--- src/rtl/riscv_pkg.sv ---
// Shared load/store definitions for the data-memory access stage:
// funct3 encodings, the access FSM states and the latched request record.
package riscv_pkg;

  localparam int MEM_XLEN = 32;

  localparam logic [2:0] F3_B  = 3'b000;
  localparam logic [2:0] F3_H  = 3'b001;
  localparam logic [2:0] F3_W  = 3'b010;
  localparam logic [2:0] F3_BU = 3'b100;
  localparam logic [2:0] F3_HU = 3'b101;

  typedef enum logic [1:0] {
    IDLE   = 2'd0,
    REQ    = 2'd1,
    WAIT_R = 2'd2,
    RESP   = 2'd3
  } mem_state_t;

  typedef struct packed {
    logic                is_load;
    logic [2:0]          funct3;
    logic [MEM_XLEN-1:0] addr;
    logic [MEM_XLEN-1:0] wdata;
    logic [3:0]          we;
    logic [4:0]          rd;
  } mem_req_t;

endpackage

--- src/rtl/mem_access_stage_if.sv ---
// Data-memory bus: req/gnt address phase followed by an rvalid read-data phase.
interface mem_access_stage_if #(
  parameter int XLEN = 32
);
  logic            req;
  logic            gnt;
  logic [XLEN-1:0] addr;
  logic [3:0]      we;
  logic [XLEN-1:0] wdata;
  logic            rvalid;
  logic [XLEN-1:0] rdata;

  modport master (
    output req, addr, we, wdata,
    input  gnt, rvalid, rdata
  );

  modport slave (
    input  req, addr, we, wdata,
    output gnt, rvalid, rdata
  );
endinterface

--- src/rtl/mem_access_stage_load_align.sv ---
// Picks the addressed byte/half out of a read word and sign- or zero-extends it.
module load_align
  import riscv_pkg::*;
#(
  parameter int XLEN = 32
) (
  input  logic [XLEN-1:0] rdata,
  input  logic [1:0]      addr_lo,
  input  logic [2:0]      funct3,
  output logic [XLEN-1:0] data
);

  logic [7:0]  byte_sel;
  logic [15:0] half_sel;

  always_comb begin
    byte_sel = rdata[{addr_lo, 3'b000} +: 8];
    half_sel = rdata[{addr_lo[1], 4'b0000} +: 16];
    data     = '0;
    case (funct3)
      F3_B:    data = {{(XLEN-8){byte_sel[7]}}, byte_sel};
      F3_BU:   data = {{(XLEN-8){1'b0}}, byte_sel};
      F3_H:    data = {{(XLEN-16){half_sel[15]}}, half_sel};
      F3_HU:   data = {{(XLEN-16){1'b0}}, half_sel};
      F3_W:    data = rdata;
      default: data = '0;
    endcase
  end

endmodule

--- src/rtl/mem_access_stage.sv ---
// Load/store access stage: validates a request from execute, runs one bus
// transaction on the data-memory interface and returns a one-cycle writeback.
module mem_access_stage
  import riscv_pkg::*;
#(
  parameter int XLEN        = 32,
  parameter int TIMEOUT_CYC = 16
) (
  input  logic                 clk,
  input  logic                 rst_n,
  input  logic                 ex_valid,
  output logic                 ex_ready,
  input  logic                 ex_is_load,
  input  logic                 ex_is_store,
  input  logic [2:0]           ex_funct3,
  input  logic [XLEN-1:0]      ex_addr,
  input  logic [XLEN-1:0]      ex_wdata,
  input  logic [3:0]           ex_we,
  input  logic [4:0]           ex_rd,
  mem_access_stage_if.master   dmem,
  output logic                 wb_valid,
  output logic                 wb_we,
  output logic [4:0]           wb_rd,
  output logic [XLEN-1:0]      wb_data,
  output logic                 wb_err
);

  localparam int CNT_W = (TIMEOUT_CYC < 2) ? 1 : $clog2(TIMEOUT_CYC);

  mem_state_t      state_reg, state_next;
  mem_req_t        req_reg, req_next;
  logic [CNT_W-1:0] cnt_reg, cnt_next;
  logic            err_reg, err_next;
  logic [XLEN-1:0] data_reg, data_next;

  logic [XLEN-1:0] rep_byte, rep_half, store_data, load_data;
  logic            ld_bad, st_bad, check_fail, timeout_hit, ld_ok;

  genvar gi;
  generate
    for (gi = 0; gi < XLEN/8; gi++) begin : g_byte_lane
      assign rep_byte[gi*8 +: 8] = ex_wdata[7:0];
    end
    for (gi = 0; gi < XLEN/16; gi++) begin : g_half_lane
      assign rep_half[gi*16 +: 16] = ex_wdata[15:0];
    end
  endgenerate

  always_comb begin
    case (ex_funct3[1:0])
      2'b00:   store_data = rep_byte;
      2'b01:   store_data = rep_half;
      default: store_data = ex_wdata;
    endcase
  end

  // A request flagged as both load and store is treated as a load.
  always_comb begin
    ld_bad = (ex_funct3 == 3'b011) || (ex_funct3 == 3'b110) || (ex_funct3 == 3'b111) ||
             (((ex_funct3 == F3_H) || (ex_funct3 == F3_HU)) && ex_addr[0]) ||
             ((ex_funct3 == F3_W) && (ex_addr[1:0] != 2'b00));
    st_bad = (ex_we == 4'b0000);
    check_fail = ex_is_load ? ld_bad : st_bad;
  end

  assign timeout_hit = (TIMEOUT_CYC != 0) && (cnt_reg == CNT_W'(TIMEOUT_CYC - 1));

  load_align #(.XLEN(XLEN)) u_load_align (
    .rdata   (dmem.rdata),
    .addr_lo (req_reg.addr[1:0]),
    .funct3  (req_reg.funct3),
    .data    (load_data)
  );

  always_ff @(posedge clk or negedge rst_n) begin
    if (!rst_n) begin
      state_reg <= IDLE;
      req_reg   <= '0;
      cnt_reg   <= '0;
      err_reg   <= 1'b0;
      data_reg  <= '0;
    end else begin
      state_reg <= state_next;
      req_reg   <= req_next;
      cnt_reg   <= cnt_next;
      err_reg   <= err_next;
      data_reg  <= data_next;
    end
  end

  always_comb begin
    state_next = state_reg;
    req_next   = req_reg;
    cnt_next   = cnt_reg;
    err_next   = err_reg;
    data_next  = data_reg;
    case (state_reg)
      IDLE: begin
        if (ex_valid && (ex_is_load || ex_is_store)) begin
          req_next.is_load = ex_is_load;
          req_next.funct3  = ex_funct3;
          req_next.addr    = ex_addr;
          req_next.wdata   = ex_is_load ? '0 : store_data;
          req_next.we      = ex_is_load ? 4'b0000 : ex_we;
          req_next.rd      = ex_is_load ? ex_rd : 5'd0;
          err_next         = check_fail;
          data_next        = '0;
          cnt_next         = '0;
          state_next       = check_fail ? RESP : REQ;
        end
      end
      REQ: begin
        if (dmem.gnt) begin
          state_next = req_reg.is_load ? WAIT_R : RESP;
          cnt_next   = '0;
        end else if (timeout_hit) begin
          state_next = RESP;
          err_next   = 1'b1;
        end else begin
          cnt_next = cnt_reg + CNT_W'(1);
        end
      end
      WAIT_R: begin
        if (dmem.rvalid) begin
          data_next  = load_data;
          state_next = RESP;
        end else if (timeout_hit) begin
          state_next = RESP;
          err_next   = 1'b1;
        end else begin
          cnt_next = cnt_reg + CNT_W'(1);
        end
      end
      RESP:    state_next = IDLE;
      default: state_next = IDLE;
    endcase
  end

  assign ex_ready   = (state_reg == IDLE);
  assign dmem.req   = (state_reg == REQ);
  assign dmem.addr  = {req_reg.addr[XLEN-1:2], 2'b00};
  assign dmem.we    = (state_reg == REQ) ? req_reg.we : 4'b0000;
  assign dmem.wdata = req_reg.wdata;

  assign ld_ok    = (state_reg == RESP) && req_reg.is_load && !err_reg;
  assign wb_valid = (state_reg == RESP);
  assign wb_we    = ld_ok;
  assign wb_rd    = ld_ok ? req_reg.rd : 5'd0;
  assign wb_data  = ld_ok ? data_reg : '0;
  assign wb_err   = (state_reg == RESP) && err_reg;

endmodule

--- src/flat_wrapper.sv ---
// flat-port wrapper written by rule: the top's interface ports become plain ports
module mem_access_stage_flat import riscv_pkg::*;
#(
  parameter int XLEN        = 32,
  parameter int TIMEOUT_CYC = 16
)
  (clk, rst_n, ex_valid, ex_ready, ex_is_load, ex_is_store, ex_funct3, ex_addr, ex_wdata, ex_we, ex_rd, wb_valid, wb_we, wb_rd, wb_data, wb_err, dmem_req, dmem_addr, dmem_we, dmem_wdata, dmem_gnt, dmem_rvalid, dmem_rdata);
  mem_access_stage_if #(.XLEN(XLEN)) dmem_i ();
  input  logic clk;
  input  logic rst_n;
  input  logic ex_valid;
  output logic ex_ready;
  input  logic ex_is_load;
  input  logic ex_is_store;
  input  logic [2:0] ex_funct3;
  input  logic [XLEN-1:0] ex_addr;
  input  logic [XLEN-1:0] ex_wdata;
  input  logic [3:0] ex_we;
  input  logic [4:0] ex_rd;
  output logic wb_valid;
  output logic wb_we;
  output logic [4:0] wb_rd;
  output logic [XLEN-1:0] wb_data;
  output logic wb_err;
  output wire logic [$bits(dmem_i.req)-1:0] dmem_req;
  output wire logic [$bits(dmem_i.addr)-1:0] dmem_addr;
  output wire logic [$bits(dmem_i.we)-1:0] dmem_we;
  output wire logic [$bits(dmem_i.wdata)-1:0] dmem_wdata;
  input wire logic [$bits(dmem_i.gnt)-1:0] dmem_gnt;
  input wire logic [$bits(dmem_i.rvalid)-1:0] dmem_rvalid;
  input wire logic [$bits(dmem_i.rdata)-1:0] dmem_rdata;
  assign dmem_req = dmem_i.req;
  assign dmem_addr = dmem_i.addr;
  assign dmem_we = dmem_i.we;
  assign dmem_wdata = dmem_i.wdata;
  assign dmem_i.gnt = dmem_gnt;
  assign dmem_i.rvalid = dmem_rvalid;
  assign dmem_i.rdata = dmem_rdata;
  mem_access_stage #(.XLEN(XLEN), .TIMEOUT_CYC(TIMEOUT_CYC)) u_core (.clk(clk), .rst_n(rst_n), .ex_valid(ex_valid), .ex_ready(ex_ready), .ex_is_load(ex_is_load), .ex_is_store(ex_is_store), .ex_funct3(ex_funct3), .ex_addr(ex_addr), .ex_wdata(ex_wdata), .ex_we(ex_we), .ex_rd(ex_rd), .dmem(dmem_i), .wb_valid(wb_valid), .wb_we(wb_we), .wb_rd(wb_rd), .wb_data(wb_data), .wb_err(wb_err));
endmodule
--- config.mk ---
export PLATFORM = ihp-sg13g2
export DESIGN_NAME = mem_access_stage_flat
export DESIGN_NICKNAME = d
export VERILOG_FILES = /design/src/rtl/riscv_pkg.sv /design/src/rtl/mem_access_stage_if.sv /design/src/rtl/mem_access_stage_load_align.sv /design/src/rtl/mem_access_stage.sv /design/src/flat_wrapper.sv
export SDC_FILE = /design/constraint.sdc
export NUM_CORES = 1
export LEC_CHECK = 0
export ABC_CLOCK_PERIOD_IN_PS = 1200
export BUFFER_PORTS_ARGS = -buffer_cell sg13g2_buf_1
export CORE_ASPECT_RATIO = 0.5
export CORE_MARGIN = 18
export CORE_UTILIZATION = 40
export DETAILED_ROUTE_END_ITERATION = 12
export PLACE_DENSITY_LB_ADDON = 0.15
export REMOVE_ABC_BUFFERS = 1
export SYNTH_ARGS = -nofsm -noshare
export SYNTH_HDL_FRONTEND = slang
export SYNTH_SLANG_ARGS = --single-unit
export TNS_END_PERCENT = 100
--- constraint.sdc ---
create_clock -name clk -period 1.2 [get_ports clk]
set_input_delay 0.12 -clock clk [delete_from_list [all_inputs] [get_ports clk]]
set_output_delay 0.12 -clock clk [all_outputs]
set_load 0.03 [all_outputs]
==> run metrics, run 1 <==
status finished with violations; failing checks fanout limit, setup timing; # port buffers 222; post-route cell area 0.0164 mm2; Final Hold Viols 0; vias in the first global route 6004; Skew-Pair Late Insertion Delay 0.36 ns; Slew @ Worst Pin 0.278 ns; max-cap violation count 0; crit start category flop; # rows 31; CP Max Fanout 8; Flop pwr share 44.1%; Detailed Routing Iterations Pass 1 5; CTS Sinks 116; Final Critical Period 1.30 ns; register area share after synthesis 49.9%; Register Area 0.00569 mm2; CP Class reg -> out; cell depth of the worst hold path 3; GPL Wtd Cong 0.509; Synth top area share 49.9%; CTS max path bufs 3; Layout Skew 0.00780 ns; Die X 275 um; Hold Path Class in -> reg; critical path data arrival time 1.18 ns; Unique masters post-synth 30; tap cell count 0; pins over their fanout limit 1; synth-to-layout area growth 44.2%; Crit Reg-Reg Endpoint u_core.dmem.wdata[16]$_DFFE_PN0P_; placed insts 890; largest net degree at the start of global routing 17; endpoints failing setup 40; total CTS buffers 49; r2r startpoint u_core.state_reg[0]$_DFFE_PN0P_; crit path capture type primary output; Cells after Synth 663; post-synth top area cell dfrbpq_1; worst path required time 1.08 ns; root buf cell buf_8; Ports 225; Avg WL per Cell 28.1 um; DRT antenna net count 0; commonest cells in the netlist dfrbpq_1, buf_1, mux2_1; count leader, synth dfrbpq_1; Largest delay share family, worst path simple AND/OR/NAND/NOR gates; period utilization 108%; initial antenna violation count 0; CTS tree done; Initial Util 40.8%; Fillers 1459; placeable core area 0.0279 mm2; Placed Instance Area 0.0128 mm2; Clock transition at path regs 0.02 ns; hold wc startpoint dmem_rdata[23]; slowest stage cell, crit path dfrbpq_2; Multi-input gate area 0.00433 mm2; Switching Share 27.1%; Avg Cell Area, Syn 17.2 um2; ys flop type dfrbpq_1; register-to-register setup slack 0.06 ns; DRC violations left 0; H-tree depth 5; peak supply drop 15600 uV; GRT overflow 0; Critical Path Source u_core.state_reg[0]$_DFFE_PN0P_; post-layout util 58.8%; LEAKAGE 0.874 uW; Pwr Total 18900 uW; cell repeated most along the worst path buf_8; CP cell instances and2_2, and3_1, buf_8, buf_8, and2_1, buf_8; total track usage 8.88%; Die ar. 0.0426 mm2; post-route setup slack -0.0995 ns; chip height 155 um; ant diodes 0; via count 5721; Reg2Reg Depth 8; Int Pwr 13700 uW; Pwr Density 1150 mW/mm2; Peak Freq 0.770 GHz; Yosys reg bits 116; Max Slew Vio Count 0; Comb power frac 26.4%; clock network power share 29.5%; top cells by area, synth dfrbpq_1, mux2_1, buf_1; first-pass GRT wire length 43800 um; Hold EP u_core.data_reg[23]$_DFFE_PN0P_; layout cell share with drive strength beyond 1 16.1%; Layout Nets 1137; vias per cell 5.54; WL final 29000 um; Slew HR 88.9%; Synth Warn # 1; setup TNS -3.25 ns; DR iter-0 viols 366; Max stage delay on crit path 0.19 ns; Cell Count, Final, Fillers Out 1032; Cell Area, Synth 0.0114 mm2; Psw 5110 uW; detailed placer's ending HPWL 22200 um; RSZ-0062 raised after global routing true; worst path bufs/invs 3
[cells in the final DEF (no fill, tap or decap), drive strengths merged]
master | netlist | layout
buf | 115 | 397
dfrbpq | 116 | 116
dlygate4sd3 | 0 | 74
nand2 | 69 | 69
mux2 | 61 | 61
o21ai | 55 | 55
nand3 | 51 | 51
and2 | 44 | 44
inv | 24 | 36
a22oi | 29 | 29
a21oi | 19 | 19
nor3 | 14 | 14
nor2b | 12 | 12
nand2b | 11 | 11
a21o | 10 | 10
nor2 | 9 | 9
a221oi | 7 | 7
or2 | 7 | 7
nand4 | 4 | 4
nor4 | 2 | 2
tielo | 1 | 2
and3 | 1 | 1
or3 | 1 | 1
nand3b | 1 | 1
[power by group through the flow]
| stage | registers (uW) | clock network [uW] | logic [uW] |
|---|---|---|---|
| final | 8320 | 5560 | 4980 |
| after floorplan | 9090 | 0 | 2150 |
| after global routing | 8470 | 5850 | 5420 |
| after CTS | 8320 | 5610 | 4970 |
| after detailed placement | 8350 | 0 | 4680 |
| after global placement | 8330 | 0 | 4630 |
[timing repair]
| item | 4_1_cts | 5_1_grt |
|---|---|---|
| setup buffers | 6 | 1 |
| hold buffers | 74 | 0 |
| setup endpoints to repair | 50 | 66 |
| endpoints found under the hold margin | 74 | 0 |
| pin swaps | 9 | 1 |
| gates resized for setup | 135 | 12 |
[worst register-to-register path, delay by kind of cell (launching register included)]
family          cells  stage delay (ns)
simple gates        2             0.28
compound gates      1             0.10
flops               1             0.19
buf+inv             5             0.47
[cells by family after synthesis]
group | count (synthesis) | synth area share (%)
buffers and inverters | 139 | 12.2
other | 1 | 0.0638
AO/OA/AOI/OAI | 120 | 10.7
AND/OR/NAND/NOR | 226 | 17.4
multiplexers | 61 | 9.73
flip-flops | 116 | 49.9
[per-stage QoR]
stage	hold WS (ns)	setup WS, ns
after CTS	0.00372	-0.121
after global placement	0.273	0.0606
after detailed placement	0.277	-0.114
after global routing	0.0108	-0.186
after floorplan	0.216	-0.875
final	0.0159	-0.0995
[how the worst max path moves through the flow]
stage	end	cells past startpoint
after detailed placement	u_core.dmem.wdata[3]$_DFFE_PN0P_	9
after CTS	wb_data[16]	6
final	wb_data[29]	6
after global placement	u_core.dmem.wdata[16]$_DFFE_PN0P_	8
after global routing	wb_data[3]	6
after floorplan	u_core.dmem.addr[10]$_DFFE_PN0P_	3
[layer usage]
metal / vias to the layer above / share of wire, % / wire length (um) / global-route usage, %
Metal1: 3029 / - / - / -
Metal2: 2578 / 61 / 17600 / 25.0
Metal3: 114 / 37 / 10700 / 12.0
Metal4: 0 / 2.5 / 720 / 0.135
Metal5: - / 0 / 0 / 0
[area by class of cell]
class,count,area share [%]
clock buffers,49,9.17
clock inverters,12,0.398
inverters,24,0.796
multi-input cells,407,26.4
flip-flops and latches,116,34.7
tie cells,2,0.0885
repair buffers,422,28.5
(Power assumes the default switching activity.)
==> run 2, diff against run 1 <==
--- a/config.mk
+++ b/config.mk
@@ -6,5 +6,5 @@
 export NUM_CORES = 1
 export LEC_CHECK = 0
-export ABC_CLOCK_PERIOD_IN_PS = 1200
+export ABC_CLOCK_PERIOD_IN_PS = 1600
 export BUFFER_PORTS_ARGS = -buffer_cell sg13g2_buf_1
 export CORE_ASPECT_RATIO = 0.5
@@ -14,4 +14,5 @@
 export PLACE_DENSITY_LB_ADDON = 0.15
 export REMOVE_ABC_BUFFERS = 1
+export SKIP_CTS_REPAIR_TIMING = 1
 export SYNTH_ARGS = -nofsm -noshare
 export SYNTH_HDL_FRONTEND = slang
==> constraint.sdc (replaced) <==
create_clock -name clk -period 1.6 [get_ports clk]
set_input_delay 0.16 -clock clk [delete_from_list [all_inputs] [get_ports clk]]
set_output_delay 0.16 -clock clk [all_outputs]
set_load 0.1 [all_outputs]
==> run 2 against run 1 <==
Effect of this change:
- clock power shrank 25%
- via count shrank 1.7%
- the run ends with fanout limit unresolved
- combinational power grew 9.6%
- sequential cell count is the same
- wire length shrank 3.9%
- cell area shrank 5.4%
- non-clock buffer count shrank 58
- highest routed layer is now Metal5
- count of clock-buffer cells in the layout is the same
- die area is the same
- worst setup slack gained 0.20 ns
- register-to-register slack gained 0.31 ns
==> run metrics, run 2 (synthesis results as in run 1) <==
status finished with violations; failing checks fanout limit; layout cell share with drive strength beyond 1 12.8% (-3.3 points); commonest non-fill, non-tap cell in the layout buf_1; via count 5623 (-1.7%); Fillers 1525 (+4.5%); WL final 27800 um (-3.9%); DR iter-0 viols 284 (-22%); Final Hold Viols 0 (unchanged); r2r startpoint u_core.state_reg[1]$_DFFE_PN0P_; tap cell count 0 (unchanged); Clock transition at path regs 0.02 ns (about the same); synth-to-layout area growth 36.4%; DRC violations left 0 (unchanged); first-pass GRT wire length 41300 um (-5.6%); Die X 275 um (unchanged); post-route cell area 0.0155 mm2 (-5.4%); CTS tree done; initial antenna violation count 0 (unchanged); critical path data arrival time 1.34 ns (+0.16 ns); pins over their fanout limit 1 (unchanged); vias in the first global route 5659 (-5.7%); Avg WL per Cell 28.6 um (+1.8%); peak supply drop 12900 uV (-17%); placeable core area 0.0279 mm2 (unchanged); total CTS buffers 49 (unchanged); crit path capture type primary output; H-tree depth 5 (unchanged); Detailed Routing Iterations Pass 1 4 (-1); endpoints failing setup 0 (-100%); # port buffers 222 (unchanged); register-to-register setup slack 0.37 ns (+0.31 ns); Crit Reg-Reg Endpoint u_core.data_reg[30]$_DFFE_PN0P_; CP endpoint wb_data[21]; detailed placer's ending HPWL 21900 um (-1.3%); chip height 155 um (unchanged); Peak Freq 0.666 GHz; Pwr Density 1020 mW/mm2 (-11%); Multi-input gate area 0.00431 mm2 (-0.54%); worst path required time 1.44 ns (+0.36 ns); total track usage 8.39% (-0.49 points); CP Max Fanout 8 (unchanged); Max Slew Vio Count 0 (unchanged); CTS max path bufs 3 (unchanged); Slew HR 81.8% (-7.1 points); Layout Nets 1079 (-5.1%); Initial Util 40.8% (unchanged); ant diodes 0 (unchanged); Placed Instance Area 0.0130 mm2 (+1.5%); hold wc startpoint ex_we[1]; Layout Skew 0.00962 ns (+0.00182 ns); Die ar. 0.0426 mm2 (unchanged); Hold Path Class in -> reg; root buf cell buf_8; Skew-Pair Late Insertion Delay 0.36 ns (about the same); setup TNS 0 ns (+3.25 ns); CP Class reg -> out; hold_ws 0.00714 ns (-0.00875 ns); Pwr Total 15900 uW (-16%); GPL Wtd Cong 0.514 (+0.98%); Critical Path Source u_core.state_reg[1]$_DFFE_PN0P_; DRT antenna net count 0 (unchanged); max-cap violation count 0 (unchanged); crit start category flop; Reg2Reg Depth 5 (-3); Cell Count, Final, Fillers Out 974 (-5.6%); Slew @ Worst Pin 0.457 ns (+0.179 ns); placed insts 856 (-3.8%); Final Critical Period 1.50 ns; Register Area 0.00568 mm2 (about the same); # rows 31 (unchanged); Ports 225 (unchanged); GRT overflow 0 (unchanged); LEAKAGE 0.907 uW (+3.9%); most frequent cells in the layout buf_1, dfrbpq_1, buf_8; period utilization 93.8%; vias per cell 5.77 (+4.1%); CTS Sinks 116 (unchanged); largest net degree at the start of global routing 17 (unchanged)
[run 2: worst max-delay path, cell delays in order, from the launching register on]
cell and delay (ns):
dfrbpq_1 0.19, and2_1 0.12, and3_2 0.22, buf_1 0.18, and2_1 0.15, buf_8 0.12
[run 2: area by class of cell]
type / count / share of cell area (%)
Clock inverter: 12 / 0.421
Inverter: 24 / 0.842
Clock buffer: 49 / 9.69
Sequential cell: 116 / 36.6
Multi-Input combinational cell: 407 / 27.7
Timing Repair Buffer: 364 / 24.6
Tie cell: 2 / 0.0935
[run 2: how the worst min path moves through the flow]
| stage | endpoint | slack [ns] | depth (start not counted) |
|---|---|---|---|
| finish | u_core.req_reg[6]$_DFFE_PN0P_ | 0.007 | 3 |
| global route | u_core.data_reg[18]$_DFFE_PN0P_ | 0.0002 | 3 |
| CTS | u_core.data_reg[5]$_DFFE_PN0P_ | -0.06 | 3 |
| detailed placement | u_core.req_reg[5]$_DFFE_PN0P_ | 0.28 | 2 |
| global placement | u_core.dmem.wdata[6]$_DFFE_PN0P_ | 0.27 | 2 |
| floorplan | u_core.cnt_reg[0]$_DFFE_PN0P_ | 0.26 | 0 |
[run 2: stage by stage]
step / setup WS [ns] / utilization [%]
detailed placement: 0.226 / 46.7
global placement: 0.298 / 46.7
finish: 0.0993 / 55.6
global route: -0.00153 / 55.6
floorplan: -0.515 / -
CTS: -0.00192 / 52.3
[run 2: metal layers]
layer   vias to the layer above  wire, um  global-route usage, %
Metal1                     2909         -                      -
Metal2                     2622     16600                   23.1
Metal3                       89     10600                   11.9
Metal4                        3       571                      0
Metal5                        -        19                      0
[run 2: report_power, final]
group	switching, uW	internal, uW
logic	4080	1380
clock network	1190	2980
registers	483	5760
==> run 3, diff against run 2 <==
Settings changed: CELL_PAD_IN_SITES_DETAIL_PLACEMENT set to 1, CELL_PAD_IN_SITES_GLOBAL_PLACEMENT set to 1, REMOVE_ABC_BUFFERS 1 to unset.
==> run 3 against run 2 <==
Effect of this change:
- the run still ends with fanout limit unresolved
- clock skew fell by 0.0042 ns
- global-route usage grew 0.48 points
- via count is 2.0% lower
- non-clock buffer count decreased by 11
- die area unchanged
- total power up 0.16%
- first-iteration DRC count shrank 22%
- count of clock-buffer cells in the layout unchanged
- wire length grew 6.6%
- utilization down 0.58 points
- largest power group unchanged
==> run metrics, run 3 (synthesis results as in run 1) <==
Fillers 1834 (+20%); crit start category flop; Initial Util 40.8% (unchanged); GRT overflow 0 (unchanged); Max Slew Vio Count 0 (unchanged); Ports 225 (unchanged); Die ar. 0.0426 mm2 (unchanged); Psw 5790 uW (+0.67%); vias in the first global route 5827 (+3.0%); root buf cell buf_8; Critical Path Source u_core.state_reg[0]$_DFFE_PN0P_; CTS tree done; Cell Count, Final, Fillers Out 963 (-1.1%); Layout Skew 0.00541 ns (-0.00421 ns); Metal2 Wirelength 17300 um (+3.9%); Detailed Routing Iterations Pass 1 4 (unchanged); H-tree depth 5 (unchanged); Peak Freq 0.665 GHz (-0.23%); ant diodes 0 (unchanged); Final Hold Viols 0 (unchanged); Int Pwr 10100 uW (-0.13%); critical path data arrival time 1.34 ns (about the same); Clock transition at path regs 0.02 ns (about the same); tap cell count 0 (unchanged); register-to-register setup slack 0.33 ns (-0.04 ns); CP Max Fanout 8 (unchanged); layout cell share with drive strength beyond 1 13.9% (+1.1 points); Slew HR 77.4% (-4.4 points); total track usage 8.87% (+0.48 points); failing checks fanout limit; Switching Share 36.4% (+0.19 points); Avg WL per Cell 30.8 um (+7.8%); Largest delay share family, worst path simple AND/OR/NAND/NOR gates; DRC violations left 0 (unchanged); placed insts 859 (+0.35%); crit path capture type primary output; Flop pwr share 39.2% (about the same); period utilization 94.0% (+0.22 points); Skew-Pair Late Insertion Delay 0.36 ns (about the same); wire length on Metal4 583 um (+2.1%); LEAKAGE 0.828 uW (-8.8%); first-pass GRT wire length 43400 um (+5.1%); CP Class reg -> out; # rows 31 (unchanged); Hold EP u_core.req_reg[75]$_DFFE_PN0P_; CTS Sinks 116 (unchanged); initial antenna violation count 0 (unchanged); synth-to-layout area growth 35.0%; worst path required time 1.44 ns (about the same); max-cap violation count 0 (unchanged); chip height 155 um (unchanged); clock network power share 26.3% (about the same); via count 5513 (-2.0%); dpl ws 0.245 ns (+0.0195 ns); CTS max path bufs 3 (unchanged); Pwr Density 1030 mW/mm2 (+1.2%); CP cell instances and2_2, and3_1, buf_4, buf_4, and2_1, buf_8; detailed placer's ending HPWL 22900 um (+4.7%); Slew @ Worst Pin 0.567 ns (+0.110 ns); Layout Nets 1068 (-1.0%); Comb power frac 34.5% (about the same); Reg2Reg Depth 5 (unchanged); # port buffers 222 (unchanged); most frequent cells in the layout buf_1, dfrbpq_1, buf_8; Placed Instance Area 0.0131 mm2 (+0.29%); status finished with violations; cell depth of the worst hold path 3 (unchanged); DRT antenna net count 0 (unchanged); largest net degree at the start of global routing 17 (unchanged); Hold Path Class in -> reg; commonest non-fill, non-tap cell in the layout buf_1; GPL Wtd Cong 0.555 (+8.0%); total CTS buffers 49 (unchanged); post-route setup slack 0.0958 ns (-0.00347 ns); DR iter-0 viols 222 (-22%); RSZ-0062 raised after global routing true; post-route cell area 0.0154 mm2 (-1.0%); Crit Reg-Reg Endpoint u_core.data_reg[16]$_DFFE_PN0P_; cell repeated most along the worst path buf_4; WL final 29700 um (+6.6%); pins over their fanout limit 1 (unchanged); Final Critical Period 1.50 ns (+0.00347 ns); placeable core area 0.0279 mm2 (unchanged); endpoints failing setup 0 (unchanged); peak supply drop 9020 uV (-30%); length of routed Metal3 wiring 11800 um (+11%); Max stage delay on crit path 0.21 ns (about the same); hold_ws 0.00341 ns (-0.00372 ns); Die X 275 um (unchanged); hold wc startpoint ex_funct3[2]; slowest stage cell, crit path dfrbpq_2; worst path bufs/invs 3 (+1); vias per cell 5.72 (-0.84%); r2r startpoint u_core.state_reg[0]$_DFFE_PN0P_
==> run 3: how the worst max path moves through the flow <==
stage	end	depth (start not counted)	slack, ns
floorplan	u_core.cnt_reg[0]$_DFFE_PN0P_	5	0.10
global placement	u_core.data_reg[16]$_DFFE_PN0P_	6	0.28
detailed placement	u_core.data_reg[16]$_DFFE_PN0P_	6	0.25
CTS	wb_data[0]	6	-0.10
global route	wb_data[2]	6	-0.007
finish	wb_data[6]	6	0.1
==> run 3: area by class of cell <==
| class | instances | area, um2 | share of cell area [%] |
|---|---|---|---|
| inverter | 24 | 131 | 0.850 |
| clock inverter | 12 | 65.3 | 0.425 |
| timing repair buffer | 353 | 3640 | 23.7 |
| sequential | 116 | 5680 | 37.0 |
| multi-input combinational | 407 | 4330 | 28.2 |
| tie | 2 | 14.5 | 0.0945 |
| clock buffer | 49 | 1500 | 9.79 |
==> run 3: power groups by stage <==
stage / Clock [uW] / Combinational (uW) / Sequential, uW
after floorplan: 0 / 4910 / 6050
after global placement: 0 / 5350 / 6250
after detailed placement: 0 / 5400 / 6270
after CTS: 4230 / 5430 / 6250
after global routing: 4410 / 5810 / 6370
final: 4180 / 5480 / 6240
==> run 3: worst reg2reg max path: cells and delay by family, from the launching register on <==
family / cells / stage delay (ns)
buf+inv: 1 / 0.20
simple gates: 4 / 0.75
flops: 1 / 0.20
==> run 3: metal layers <==
| metal | vias up | global-route usage (%) | part of all wire [%] |
|---|---|---|---|
| Metal1 | 2885 | - | - |
| Metal2 | 2565 | 23.5 | 58 |
| Metal3 | 63 | 13.1 | 40 |
| Metal4 | 0 | 0.218 | 2.0 |
| Metal5 | - | 0 | 0 |
==> run 3: stage by stage <==
step | utilization [%] | TNS (ns) | total power, uW
5_1_grt | 55.1 | -0.00723 | 16600
3_3_place_gp | 46.8 | 0 | 11600
4_1_cts | 52.4 | -1.35 | 15900
2_1_floorplan | - | 0 | 11000
6_report | 55.1 | 0 | 15900
3_5_place_dp | 46.8 | 0 | 11700
